**src/rtl/route_arb_pkg.sv**
```systemverilog
// Shared encodings for the router output-stage arbiter.
package route_arb_pkg;

  localparam int unsigned DATA_W = 8;
  localparam int unsigned CNT_W  = 3;

  // Arbiter FSM states.
  typedef enum logic [1:0] {
    IDLE   = 2'd0,
    SERVE0 = 2'd1,
    SERVE1 = 2'd2
  } arb_state_e;

  // Virtual-channel indices.
  localparam logic VC0 = 1'b0;
  localparam logic VC1 = 1'b1;

  // SERVE state that corresponds to a granted VC.
  function automatic arb_state_e serve_state(input logic vc);
    return vc ? SERVE1 : SERVE0;
  endfunction

endpackage

```
**src/rtl/route_out_arbiter.sv**
```systemverilog
// Weighted round-robin arbiter draining two VC FIFOs onto one 8-bit link,
// with almost-full urgency preemption and downstream pause.
module route_out_arbiter
  import route_arb_pkg::*;
#(
  parameter int unsigned WEIGHT0 = 4,
  parameter int unsigned WEIGHT1 = 4
) (
  input  logic              clk,
  input  logic              reset,
  input  logic              fifo0_empty,
  input  logic              fifo1_empty,
  input  logic              almost_full0,
  input  logic              almost_full1,
  input  logic [DATA_W-1:0] out0,
  input  logic [DATA_W-1:0] out1,
  input  logic              pause_in,
  output logic              read0,
  output logic              read1,
  output logic [DATA_W-1:0] data_out,
  output logic              valid_out,
  output logic              vc_out
);

  localparam logic [CNT_W-1:0] W0      = CNT_W'(WEIGHT0);
  localparam logic [CNT_W-1:0] W1      = CNT_W'(WEIGHT1);
  localparam logic [CNT_W-1:0] CNT_ONE = CNT_W'(1);

  arb_state_e       state_q, state_d;
  logic [CNT_W-1:0] burst_cnt_q, burst_cnt_d;
  logic             last_vc_q, last_vc_d;
  logic             valid_out_q, valid_out_d;
  logic             vc_out_q, vc_out_d;

  logic             grant;
  logic             grant_vc;
  logic             own_vc, oth_vc;
  logic             own_ne, oth_ne;
  logic             own_af, oth_af;
  logic [CNT_W-1:0] own_weight;

  // Grant selection and next-state computation.
  always_comb begin
    state_d     = state_q;
    burst_cnt_d = burst_cnt_q;
    last_vc_d   = last_vc_q;
    grant       = 1'b0;
    grant_vc    = last_vc_q;

    own_vc     = (state_q == SERVE1) ? VC1 : VC0;
    oth_vc     = ~own_vc;
    own_ne     = own_vc ? ~fifo1_empty : ~fifo0_empty;
    oth_ne     = own_vc ? ~fifo0_empty : ~fifo1_empty;
    own_af     = own_vc ? almost_full1 : almost_full0;
    oth_af     = own_vc ? almost_full0 : almost_full1;
    own_weight = own_vc ? W1 : W0;

    if (!pause_in) begin
      case (state_q)
        SERVE0, SERVE1: begin
          if (oth_ne && oth_af && !own_af) begin
            grant       = 1'b1;
            grant_vc    = oth_vc;
            burst_cnt_d = CNT_ONE;
          end else if (own_ne && (burst_cnt_q < own_weight)) begin
            grant       = 1'b1;
            grant_vc    = own_vc;
            burst_cnt_d = burst_cnt_q + CNT_ONE;
          end else if (oth_ne) begin
            grant       = 1'b1;
            grant_vc    = oth_vc;
            burst_cnt_d = CNT_ONE;
          end else if (own_ne) begin
            grant       = 1'b1;
            grant_vc    = own_vc;
            burst_cnt_d = CNT_ONE;
          end else begin
            state_d = IDLE;
          end
        end
        default: begin
          // Idle: tie goes to the VC not served last.
          if (!fifo0_empty && !fifo1_empty) begin
            grant    = 1'b1;
            grant_vc = ~last_vc_q;
          end else if (!fifo0_empty) begin
            grant    = 1'b1;
            grant_vc = VC0;
          end else if (!fifo1_empty) begin
            grant    = 1'b1;
            grant_vc = VC1;
          end
          if (grant) begin
            burst_cnt_d = CNT_ONE;
          end
        end
      endcase

      if (grant) begin
        state_d   = serve_state(grant_vc);
        last_vc_d = grant_vc;
      end
    end

    valid_out_d = grant;
    vc_out_d    = grant ? grant_vc : vc_out_q;
  end

  // State and output registers.
  always_ff @(posedge clk or negedge reset) begin
    if (!reset) begin
      state_q     <= IDLE;
      burst_cnt_q <= '0;
      last_vc_q   <= VC1;
      valid_out_q <= 1'b0;
      vc_out_q    <= VC0;
    end else begin
      state_q     <= state_d;
      burst_cnt_q <= burst_cnt_d;
      last_vc_q   <= last_vc_d;
      valid_out_q <= valid_out_d;
      vc_out_q    <= vc_out_d;
    end
  end

  // Pop strobes are held low while reset is asserted.
  assign read0 = grant & (grant_vc == VC0) & reset;
  assign read1 = grant & (grant_vc == VC1) & reset;

  // Popped word arrives the cycle after the read; steer it by the registered tag.
  assign valid_out = valid_out_q;
  assign vc_out    = vc_out_q;
  assign data_out  = valid_out_q ? (vc_out_q ? out1 : out0) : '0;

endmodule

```
**config.mk**
```make
export PLATFORM = ihp-sg13g2
export DESIGN_NAME = route_out_arbiter
export DESIGN_NICKNAME = d
export VERILOG_FILES = /design/src/rtl/route_arb_pkg.sv /design/src/rtl/route_out_arbiter.sv
export SDC_FILE = /design/constraint.sdc
export NUM_CORES = 1
export LEC_CHECK = 0
export ABC_AREA = 0
export BUFFER_PORTS_ARGS = -buffer_cell sg13g2_buf_2
export CORE_AREA = 20 20 83 86
export DETAILED_ROUTE_END_ITERATION = 16
export DIE_AREA = 0 0 103 106
export SLEW_MARGIN = 20
export SYNTH_ARGS = -nofsm -noshare
export SYNTH_HDL_FRONTEND = slang
export SYNTH_SLANG_ARGS = --single-unit
```
**constraint.sdc**
```tcl
create_clock -name clk -period 1.3 [get_ports clk]
set_input_delay 0.195 -clock clk [delete_from_list [all_inputs] [get_ports clk]]
set_output_delay 0.195 -clock clk [all_outputs]
set_load 0.05 [all_outputs]
```
==> Yosys cells after proc, flatten, opt, wreduce, memory -nomap -nowiden <==
Cells that the tools add are included.
{ "op_classes": {"add_sub_neg": 1, "order_cmp": 1, "eq_ne": 7, "muxes": 42, "bitwise": 10, "reduce_logical": 13} }
{ "ops": {"columns": ["op", "n"], "rows": [
  ["$mux 1", 27],
  ["$mux 3", 6],
  ["$mux 8", 2],
  ["$mux 2", 7],
  ["$ne 2x1->1 const B", 4],
  ["$not 1->1", 6],
  ["$reduce_and 6->1", 1],
  ["$ne 5x5->1 const B", 1],
  ["$and 1x1->1", 4],
  ["$logic_and 1x1->1", 4],
  ["$reduce_bool 2->1", 2],
  ["$add 3x1->3 const B", 1],
  ["$logic_not 1->1", 3],
  ["$lt 3x3->1 const B", 1],
  ["$reduce_and 3->1", 1],
  ["$eq 2x1->1 const B", 1],
  ["$eq 2x2->1 const B", 1],
  ["$reduce_and 2->1", 1],
  ["$reduce_or 2->1", 1]
]} }
{ "word_totals": {"ff_bits": 8, "in_bits": 23, "output_inout_bits": 12, "elab_cells": 79} }

==> Logic depth before layout (Yosys ltp) <==
Gate-level depths: netlist of run 1.
{ "depth": {"ltp_word": 13, "depth_mapped": 6, "depth_no_buf": 5} }

==> Worst setup path before layout of run 1 <==
No wires, ideal clock.
{ "synth_timing": {"kind": "reg2out", "startpoint": "reg state_q[0]", "endpoint": "out read1", "arrival_time_ps": 1065, "required_time_ps": 1105, "setup_slack_ps": 40, "stages_incl_launch_ff": 6, "n_path_buf": 0, "cell_sequence": "dfrbpq_1 nand2b_2 a21o_1 a221oi_1 a21oi_2 nor2_1"} }
{ "synth_via": {"elab_chain_len": 12, "word_cells_on_any_way": 29, "classes_between": "eq/ne (2); mux (19); bitwise (3); reduce/logical (5)"} }
{ "synth_rtl": {"columns": ["item", "line", "text"], "rows": [
  ["start, declared", "route_out_arbiter.sv:29", "arb_state_e state_q, state_d;"],
  ["start signal, assigned", "route_out_arbiter.sv:118", "state_q <= state_d;"],
  ["$eq 2x2->1", "route_out_arbiter.sv:50, route_out_arbiter.sv:59", null],
  ["$mux 1", "route_out_arbiter.sv:50", "own_vc = (state_q == SERVE1) ? VC1 : VC0;"],
  ["$mux 1", "route_out_arbiter.sv:52", "own_ne = own_vc ? ~fifo1_empty : ~fifo0_empty;"],
  ["$mux 1", "route_out_arbiter.sv:73", "end else if (own_ne) begin"],
  ["$mux 1", "route_out_arbiter.sv:69", "end else if (oth_ne) begin"],
  ["$mux 1", "route_out_arbiter.sv:65", "end else if (own_ne && (burst_cnt_q < own_weight)) begin"],
  ["$mux 1", "route_out_arbiter.sv:61", "if (oth_ne && oth_af && !own_af) begin"],
  ["$mux 1", "route_out_arbiter.sv:59", "case (state_q)"],
  ["$mux 1 (2 in series)", "route_out_arbiter.sv:58", "if (!pause_in) begin"],
  ["$and 1x1->1 * (2 in series)", "route_out_arbiter.sv:128", "assign read1 = grant & (grant_vc == VC1) & reset;"],
  ["end, declared", "route_out_arbiter.sv:19", "output logic read1,"]
]} }
Every way passes the cells marked *; elsewhere a longest branch is shown, timed or not. The select of a mux whose other input is x is not followed.

==> Worst setup path in the final report of run 1 <==
{ "layout_timing": {"startpoint": "reg state_q[0]", "endpoint": "out read0"} }
{ "layout_via": {"elab_chain_len": 13, "word_cells_on_any_way": 30, "classes_between": "eq/ne (2); mux (19); bitwise (4); reduce/logical (5)"} }
{ "layout_rtl": {"columns": ["item", "line", "text"], "rows": [
  ["$eq 2x2->1", "route_out_arbiter.sv:50, route_out_arbiter.sv:59", null],
  ["$mux 1", "route_out_arbiter.sv:50", null],
  ["$mux 1", "route_out_arbiter.sv:52", null],
  ["$mux 1", "route_out_arbiter.sv:73", null],
  ["$mux 1", "route_out_arbiter.sv:69", null],
  ["$mux 1", "route_out_arbiter.sv:65", null],
  ["$mux 1", "route_out_arbiter.sv:61", null],
  ["$mux 1", "route_out_arbiter.sv:59", null],
  ["$mux 1 (2 in series)", "route_out_arbiter.sv:58", null],
  ["$not 1->1", "route_out_arbiter.sv:127", "assign read0 = grant & (grant_vc == VC0) & reset;"],
  ["$and 1x1->1 * (2 in series)", "route_out_arbiter.sv:127", null],
  ["end, declared", "route_out_arbiter.sv:18", "output logic read0,"]
]} }
Marks and branches as above.

==> results of run 1 <==
[synth_stat cells (2+ instances only)]
cell type  n  share of area [%]
a21o_1     3                3.4
a21oi_1    4                3.2
a22oi_1    2                1.9
and2_1     8                6.5
dfrbpq_1   8                 35
inv_1      4                1.9
mux2_1     8                 13
nand2_1    5                3.2
nand2b_1   4                3.2
nand3b_1   3                3.4
nor2_1     5                3.2
nor3_1     3                2.4
nor4_1     2                1.9
o21ai_1    8                6.5
[path summary, 6_finish.rpt]
check / endpoint / startpoint / slack [ps]
setup reg to reg: state_q[1] / state_q[0] / 180
setup / recovery: read0 / state_q[0] / -5
hold reg to reg: last_vc_q / last_vc_q / 320
max in group asynchronous: burst_cnt_q[1] / reset / 800
hold / removal: last_vc_q / pause_in / 220
min in group asynchronous: state_q[0] / reset / 470
[per-layer routing]
layer,part of all wire [%],wire length [um]
Metal2,47,1460
Metal4,3.1,94
Metal3,50,1530
Metal5,0,0
[logic make-up (layout without fill, tap and decap cells)]
logic type / Yosys count / in the layout / synth area share [%]
compound gates: 20 / 20 / 19.0
buf+inv: 7 / 56 / 4.05
flops: 8 / 8 / 35.0
mux: 8 / 8 / 13.0
simple gates: 35 / 35 / 29.0
[flip-flops by register name, indices dropped and copies added, names as in the netlist]
signal,cells
burst_cnt_q,3
last_vc_q,1
state_q,2
valid_out,1
vc_out,1
[per-stage QoR]
step | worst slack [ps] | cell area, um^2 | power, uW
final | -4.81 | 1590 | 1190
after global routing | -83.0 | 1590 | 1260
after CTS | -0.667 | 1580 | 1180
after detailed placement | 74.0 | 1450 | 1010
after global placement | 100 | 1450 | 995
after floorplan | 39.6 | 1120 | 872
[what timing repair did]
| action | 4_1_cts | 5_1_grt |
|---|---|---|
| hold buffers | 0 | 0 |
| setup buffers | 8 | 1 |
| pin swaps | 3 | 3 |
| resized for setup | 9 | 1 |
| endpoints found under the setup margin | 2 | 2 |
[power breakdown]
group,internal [uW],switching (uW),total [uW]
logic,284,318,603
registers,449,43.8,493
clock network,45.6,52.7,98.5
total,779,415,1190
[cell type report]
type	instances	area, um^2
repair buffers	48	441
clock buffers	3	27.2
inverters	5	29.0
flip-flops and latches	8	399
fillers	261	2190
multi-input cells	63	689
[worst reg2reg max path, stage delays in order, from the launching register on]
cell and delay (ps):
dfrbpq_2 200, nand2b_2 120, a21o_1 120, a221oi_1 200, a21oi_2 120, buf_1 80, buf_1 70, o21ai_1 80
==> run_results.csv, run 1 <==
group,metric,value,unit
detailed_routing,ant_nets,0,
synthesis,avgSynthCellArea,14.4,um^2
synthesis,syn_inst,78,
die,taps,0,
clock_network,cts_tree,"done",
clock_network,numCtsBuffers,3,
global_route,grt_pass1_vias,691,
die,die_area,10900,um^2
die,die_y,106,um
worst_setup_path,path_delay_family,"simple AND/OR/NAND/NOR gates",
timing,hold_violations,0,
clock_network,clkTransAtPathRegs,50,ps
place,gp_congestion,0.566,
worst_setup_path,end_kind,"primary output",
global_route,grt.overflow.total,0,
place,numPortBuffers,34,
global_route,use_metal3,6.58,%
layout,drive_gt1_share,37.8,%
synthesis,syn_area,1120,um^2
synthesis,ys_warn_count,1,
layout,mostFrequentLayoutCell,"buf_2",
pwr,power_density,753,nW/um^2
pwr,peakVddDrop,5.28,mV
timing,slew_headroom,90.7,%
layout,diodes,0,
synthesis,ys_seq_area_share,35.0,%
synthesis,ys_ff_latch,8,
timing,drv_slew,0,
hold_path,hold_path_class,"input pin to flip-flop",
timing,fmax,766,MHz
detailed_routing,viasPerCell,5.59,
global_route,grt_start_max_net_pins,9,
timing,whs,223,ps
worst_setup_path,crit_buf_inv,2,
timing,setup_slack,-4.81,ps
run_status,status,"complete, but fails checks",
worst_setup_path,crit_cells,7,
timing,tightestPinTransition,234,ps
global_route,grt_pass1_wl,4710,um
worst_setup_path,cp.arrival,1110,ps
detailed_routing,routedWlPerCell,24.3,um
synthesis,yosysUniqueCellTypes,25,
clock_network,clk_path_buf_depth,2,
layout,utilization,42.0,%
clock_network,cts-root-buf,"buf_2",
detailed_routing,drc_errors,0,
global_route,use_metal2,9.61,%
clock_network,clkSinkCount,8,
pwr,p_leak,0.142,uW
timing,setup_tns,-4.81,ps
global_route,metal4_usage,0,%
global_route,antenna_found_initial,0,
worst_setup_path,slowest_stage,"dfrbpq_2",
clock_network,cts-htree-levels,1,
worst_setup_path,cp-start-kind,"flip-flop",
hold_path,hold-path-cell-count,2,
synthesis,ys.flop_type,"dfrbpq_1",
clock_network,clock_latency,150,ps
detailed_routing,wl,3080,um
global_route,track_usage,3.94,%
timing,clock_skew,2.73,ps
job,maxCapViolations,0,
worst_setup_path,crit_chain,"nand2b_2, buf_1, nor4_1, a221oi_1, a21o_2, nor2_2, buf_8",
layout,layout.nets,152,
layout,area_growth,41.7,%
die,start_util,29.7,%
detailed_routing,dr.pass1.iters,4,
synthesis,syn_nets,101,
layout,layout_common_cells,"buf_2 (36), buf_1 (13), mux2_1 (8), and2_1 (8), o21ai_1 (8)",
run_status,failed_checks,"negative setup slack",
die,rows,16,
timing,rsz0062_at_grt,"yes",
layout,final_cells,127,
worst_setup_path,crit_fanout,4,
die,fp.coreArea,3770,um^2
timing,drv_fanout,0,
global_route,grt_busiest_layer,"Metal2",
worst_setup_path,worst-setup-path-type,"flip-flop to primary output",
timing,report.final.setup_viol,1,
timing,finalCritPeriodShare,100,%
die,pin_count,35,
worst_setup_path,reg2reg_depth,7,
worst_setup_path,cp_slowest_stage_delay,200,ps
place,dp_hpwl,2450,um
worst_setup_path,cp.required,1110,ps
place,dp.cells,115,
timing,layout_min_cycle_time,1300,ps
die,die_x,103,um
detailed_routing,via_count,710,
detailed_routing,initialDrtViolationCount,34,
Power figures use the tool's default switching activity.
==> run 2: changes to the inputs <==
--- a/config.mk
+++ b/config.mk
@@ -5,11 +5,11 @@
 export SDC_FILE = /design/constraint.sdc
 export NUM_CORES = 1
 export LEC_CHECK = 0
-export ABC_AREA = 0
-export BUFFER_PORTS_ARGS = -buffer_cell sg13g2_buf_2
+export ABC_AREA = 1
 export CORE_AREA = 20 20 83 86
 export DETAILED_ROUTE_END_ITERATION = 16
 export DIE_AREA = 0 0 103 106
+export DONT_BUFFER_PORTS = 1
 export SLEW_MARGIN = 20
 export SYNTH_ARGS = -nofsm -noshare
 export SYNTH_HDL_FRONTEND = slang
==> run 2 against run 1 <==
  * The run still ends with negative setup slack unresolved
  * Global-route usage down 0.45 points
  * Via count fell by 13%
  * Hold slack got worse by 86 ps
  * Clock skew rose by 1.6 ps
  * Synthesized cell count rose by 24%
  * Sequential share of layout area grew 2.1 points
  * Worst setup slack lost 49 ps
  * Sequential power is 4.5% higher
  * Count of clock-buffer cells in the layout stayed put
  * First-iteration DRC count up 59%
  * Sequential cell count is the same
  * Fmax decreased by 3.6%
  * Largest cell class unchanged
==> run_results.csv, run 2 <==
group,metric,value,unit
run_status,status,"complete, but fails checks",
run_status,failed_checks,"negative setup slack",
die,rows,16,
clock_network,cts-root-buf,"buf_2",
pwr,clock_power_share,7.4,%
timing,report.final.setup_viol,2,
detailed_routing,highest_layer,"Metal4",
die,taps,0,
synthesis,synth_largest_area_cell,"dfrbpq_1",
clock_network,clk_path_buf_depth,2,
timing,clock_skew,4.37,ps
place,dp_hpwl,2190,um
worst_setup_path,timing.rr.start,"state_q[0]",
synthesis,avgSynthCellArea,11.6,um^2
pwr,p_total,1290,uW
detailed_routing,viasPerCell,4.99,
timing,drv_fanout,0,
pwr,pwr-share-comb,52.5,%
die,die_y,106,um
clock_network,hold_buffers,0,
timing,finalCritPeriodShare,104,%
layout,multiInputGateArea,604,um^2
synthesis,syn_inst,97,
timing,drv_slew,0,
layout,drive_gt1_share,27.4,%
die,die_area,10900,um^2
global_route,grt.overflow.total,0,
timing,tightestPinTransition,176,ps
detailed_routing,via_count,619,
place,numPortBuffers,0,
timing,fmax,739,MHz
synthesis,synthTopCellsByArea,"dfrbpq_1 (35%), o21ai_1 (11%), nand2_1 (9.6%), inv_1 (9.2%), a21oi_1 (8.8%)",
clock_network,numCtsBuffers,3,
job,maxCapViolations,0,
worst_setup_path,cp.arrival,1160,ps
detailed_routing,wl,2590,um
layout,layout.nets,149,
worst_setup_path,cp.required,1110,ps
place,placed_area,1300,um^2
layout,top_register,"burst_cnt_q",
synthesis,ys.flop_type,"dfrbpq_1",
layout,num-fill-cells,253,
worst_setup_path,crit_start,"state_q[1]",
die,start_util,29.9,%
pwr,peakVddDrop,5.11,mV
detailed_routing,ant_nets,0,
pwr,power_density,888,nW/um^2
pwr,intPower,778,uW
global_route,grt_pass1_vias,639,
layout,diodes,0,
synthesis,synth_top_area_share,34.7,%
synthesis,syn_nets,120,
clock_network,cts-htree-levels,1,
pwr,p_seq_share,40.0,%
worst_setup_path,worst-setup-path-type,"flip-flop to primary output",
place,gp_congestion,0.558,
layout,seqCellArea,396,um^2
synthesis,syn_area,1130,um^2
clock_network,clkSinkCount,8,
die,die_x,103,um
clock_network,cts_tree,"done",
timing,setup_tns,-76.8,ps
worst_setup_path,end_kind,"primary output",
global_route,antenna_found_initial,0,
pwr,p_leak,0.153,uW
synthesis,yosysUniqueCellTypes,19,
die,fp.coreArea,3770,um^2
global_route,grt_start_max_net_pins,11,
pwr,p_switching,507,uW
detailed_routing,wirelength_metal2,1450,um
synthesis,ys_seq_area_share,34.7,%
layout,mostFrequentLayoutCell,"inv_1",
die,pin_count,35,
place,dp.cells,109,
layout,layout_common_cells,"inv_1 (19), o21ai_1 (14), buf_1 (14)",
detailed_routing,dr_wl_metal3,1130,um
synthesis,synth_common_cells,"inv_1 (19), nand2_1 (15), o21ai_1 (14), a21oi_1 (11)",
worst_setup_path,crit_fanout,4,
timing,hold_violations,0,
detailed_routing,dr.pass1.iters,4,
detailed_routing,drc_errors,0,
synthesis,ys_ff_latch,8,
detailed_routing,initialDrtViolationCount,54,
hold_path,hold_path_class,"input pin to async pin",
synthesis,synth_most_common_cell,"inv_1",
detailed_routing,wl_metal4,7,um
layout,reg.largest.list,"burst_cnt_q: 3 flops, state_q: 2 flops",
timing,slew_headroom,93.0,%
timing,whs,137,ps
clock_network,clkTransAtPathRegs,50,ps
layout,area_growth,28.3,%
global_route,grt_pass1_wl,4140,um
layout,final_cells,124,
layout,largest_reg_flops,3,
worst_setup_path,cp-start-kind,"flip-flop",
synthesis,ys_warn_count,1,
timing,setup_slack,-54.1,ps
timing,layout_min_cycle_time,1350,ps
pwr,p_sw_share,39.5,%
clock_network,clock_latency,150,ps
timing,rsz0062_at_grt,"yes",
layout,finish.instance_area,1450,um^2
detailed_routing,routedWlPerCell,20.9,um
global_route,track_usage,3.49,%
run 2: cell count changes after synthesis, sizes merged, moves of 4 or more:
cell	previous run	this run
nand2	5	23
inv	5	22
and2	8	0
mux2	8	0
a21oi	5	12
o21ai	8	14
a21o	4	0
nand2b	5	1
run 2: cells by family (layout without fill, tap and decap cells):
logic type | after synthesis | in the layout | share of synthesized area (%)
flip-flops | 8 | 8 | 34.7
XOR/XNOR | 2 | 2 | 2.57
buffers and inverters | 24 | 51 | 12.7
AND/OR/NAND/NOR | 37 | 37 | 28.6
AO/OA/AOI/OAI | 26 | 26 | 21.4
run 2: power by group through the flow:
stage,Sequential (uW),Clock [uW],Combinational [uW]
final,515,95.6,675
after global routing,524,111,748
after CTS,517,98.3,639
after detailed placement,518,0,588
after global placement,516,0,575
after floorplan,529,0,417
run 2: layout make-up:
class                           count  area share (%)
Multi-Input combinational cell     65            41.7
Sequential cell                     8            27.3
Inverter                           22            8.90
Clock buffer                        3            1.88
Timing Repair Buffer               26            20.2
run 2: stage by stage:
step,setup WS [ps],util [%]
5_1_grt,-173,38.4
3_5_place_dp,73.3,34.5
6_report,-54.1,38.4
3_3_place_gp,72.3,34.5
2_1_floorplan,13.4,-
4_1_cts,-59.2,37.2
run 2: repair_timing:
item | 4_1_cts | 5_1_grt
pin swaps | 1 | 5
setup endpoints to repair | 2 | 3
setup buffers | 7 | 5
gates resized for setup | 5 | 2
run 2: per-layer routing:
metal | track usage, % | vias to the layer above
Metal1 | - | 361
Metal2 | 8.83 | 256
Metal3 | 5.60 | 2
Metal4 | 0 | 0
Metal5 | 0 | -
run 2: final timing paths:
kind                       slack, ps  cells after the start              to
max                              -50                     12           read0
min                              140                      0  burst_cnt_q[0]
max reg2reg                       10                     15          vc_out
min reg2reg                      300                      2  burst_cnt_q[0]
max in group asynchronous       1140                      0       valid_out
min in group clk                 280                      3  burst_cnt_q[0]
run 2: worst max-delay path, cell delays in order, from the launching register on:
cell and delay, ps:
dfrbpq_2 210, inv_2 40, nor2_2 110, nand2_2 80, nand2_2 50, a21oi_2 60, nand2_2 40, nand2_2 40
nand3_1 70, buf_1 90, nand2_2 60, nor2b_2 70, buf_8 100
==> run 3: changes to the inputs <==
--- a/config.mk
+++ b/config.mk
@@ -10,6 +10,7 @@
 export DETAILED_ROUTE_END_ITERATION = 16
 export DIE_AREA = 0 0 103 106
 export DONT_BUFFER_PORTS = 1
+export SETUP_SLACK_MARGIN = 0.1
 export SLEW_MARGIN = 20
 export SYNTH_ARGS = -nofsm -noshare
 export SYNTH_HDL_FRONTEND = slang
==> constraint.sdc (replaced) <==
create_clock -name clk -period 1.7 [get_ports clk]
set_input_delay 0.255 -clock clk [delete_from_list [all_inputs] [get_ports clk]]
set_output_delay 0.255 -clock clk [all_outputs]
set_load 0.05 [all_outputs]
==> run 3 against run 2 <==
  * The run now ends clean
  * Critical endpoint unchanged
  * Largest cell class unchanged
  * Die area stayed put
  * Worst setup slack better by 310 ps
  * Largest power group unchanged
  * Via count is 2.9% lower
  * Highest routed layer unchanged
  * Routed wire length is 3.8% lower
  * Count of clock-buffer cells in the layout stayed put
  * Clock skew hardly changed
  * Utilization is 5.2 points lower
  * Critical path depth is 1 lower
  * Final cell count is 9.7% lower
==> run_results.csv, run 3 (synthesized netlist as in run 2, its figures left out) <==
group,metric,value,unit
timing,slew_headroom,90.9,%
timing,hold_violations,0,
die,rows,16,
layout,drive_gt1_share,18.8,%
pwr,intPower,516,uW
global_route,grt_pass1_wl,3820,um
pwr,p_total,877,uW
die,die_x,103,um
worst_setup_path,cp.arrival,1180,ps
die,pin_count,35,
global_route,antenna_found_initial,0,
place,numPortBuffers,0,
timing,layout_min_cycle_time,1440,ps
global_route,grt_pass1_vias,605,
global_route,use_metal2,8.32,%
detailed_routing,initialDrtViolationCount,16,
global_route,grt_start_max_net_pins,11,
clock_network,hold_buffers,0,
layout,top_register,"burst_cnt_q",
timing,clock_skew,4.56,ps
layout,layout_common_cells,"inv_1 (19), nand2_1 (15), o21ai_1 (14)",
worst_setup_path,worst-setup-path-type,"flip-flop to primary output",
pwr,p_switching,361,uW
worst_setup_path,crit_fanout,4,
clock_network,clkTransAtPathRegs,50,ps
die,die_y,106,um
timing,rsz0062_at_grt,"no",
place,gp_congestion,0.587,
global_route,metal4_usage,0,%
clock_network,clkSinkCount,8,
global_route,grt.overflow.total,0,
die,die_area,10900,um^2
die,start_util,29.9,%
worst_setup_path,end_kind,"primary output",
timing,finalCritPeriodShare,84.7,%
timing,drv_fanout,0,
run_status,status,"finished, final reports clean",
worst_setup_path,crit_start,"state_q[1]",
detailed_routing,via_count,601,
global_route,track_usage,3.26,%
timing,fmax,695,MHz
detailed_routing,viasPerCell,5.37,
job,maxCapViolations,0,
layout,num-fill-cells,266,
hold_path,hold_path_class,"input pin to async pin",
pwr,p_seq_share,45.0,%
pwr,p_leak,0.161,uW
detailed_routing,wl,2490,um
detailed_routing,drc_errors,0,
layout,area_growth,10.8,%
timing,setup_tns,0,ps
layout,mostFrequentLayoutCell,"inv_1",
die,taps,0,
layout,finish.instance_area,1250,um^2
layout,diodes,0,
detailed_routing,ant_nets,0,
layout,layout.nets,137,
clock_network,cts-htree-levels,1,
clock_network,clk_path_buf_depth,2,
detailed_routing,dr.pass1.iters,4,
clock_network,cts_tree,"done",
clock_network,clock_latency,150,ps
pwr,pwr-share-comb,46.7,%
timing,report.final.setup_viol,0,
worst_setup_path,timing.rr.start,"state_q[0]",
clock_network,cts-root-buf,"buf_2",
global_route,use_metal3,5.17,%
clock_network,numCtsBuffers,3,
worst_setup_path,cp-start-kind,"flip-flop",
layout,reg.largest.list,"burst_cnt_q: 3 flops, state_q: 2 flops",
timing,drv_slew,0,
pwr,clock_power_share,8.4,%
timing,tightestPinTransition,228,ps
pwr,p_sw_share,41.1,%
die,fp.coreArea,3770,um^2
pwr,power_density,702,nW/um^2
global_route,grt_busiest_layer,"Metal2",
place,placed_area,1220,um^2
detailed_routing,routedWlPerCell,22.3,um
pwr,peakVddDrop,2.58,mV
worst_setup_path,cp.required,1440,ps
layout,largest_reg_flops,3,
place,dp_hpwl,2190,um
[run 3: cell types whose count changed in the layout (fill, tap and decap cells not counted)]
cell	change
buf_1	-4
buf_2	+2
buf_4	-7
buf_8	-3
dfrbpq_1	+2
dfrbpq_2	-2
nand2_1	+2
nand2_2	-2
nor2b_1	+1
nor2b_2	-1
[run 3: critical path: stages (launching register included)]
cell and delay [ps]:
dfrbpq_1 220, inv_2 50, nor2_2 90, nand2_2 80
nand2_1 60, nand2_1 70, nand2_2 50, nand2_2 50
nand3_1 90, nand2_2 70, nor2b_1 60, buf_2 150
[run 3: final cells by class]
class,count,area (um^2),area share [%]
repair buffers,14,109,8.71
clock buffers,3,27.2,2.18
flip-flops and latches,8,392,31.3
multi-input cells,65,593,47.5
inverters,22,129,10.3
[run 3: what timing repair did]
item / 4_1_cts / 5_1_grt
resized for setup: 0 / 2
setup endpoints to repair: 0 / 2
setup buffers: 0 / 0
[run 3: worst paths after layout]
path / end / slack, ps / cells past startpoint
max: read0 / 260 / 11
min: burst_cnt_q[0] / 200 / 0
max reg2reg: last_vc_q / 730 / 10
min reg2reg: burst_cnt_q[2] / 310 / 2
max in group asynchronous: state_q[0] / 1480 / 0
min in group clk: burst_cnt_q[2] / 310 / 2
[run 3: per-layer routing]
layer | wire length [um] | part of all wire [%]
Metal5 | 0 | 0
Metal4 | 55 | 2.2
Metal3 | 1060 | 42
Metal2 | 1380 | 55
[run 3: per-stage QoR]
stage / cells / utilization (%) / hold slack [ps] / setup WS, ps
2_1_floorplan: 97 / - / 268 / 353
3_3_place_gp: 109 / 32.3 / 281 / 377
3_5_place_dp: 109 / 32.3 / 295 / 350
4_1_cts: 112 / 33.0 / 194 / 176
5_1_grt: 112 / 33.1 / 180 / 122
6_report: 112 / 33.1 / 196 / 260
[run 3: power by group through the flow]
stage | Combinational (uW) | Sequential, uW | Clock (uW)
after floorplan | 319 | 405 | 0
after global placement | 403 | 396 | 0
after detailed placement | 409 | 399 | 0
after CTS | 412 | 395 | 76.2
after global routing | 455 | 403 | 83.9
final | 409 | 394 | 73.5
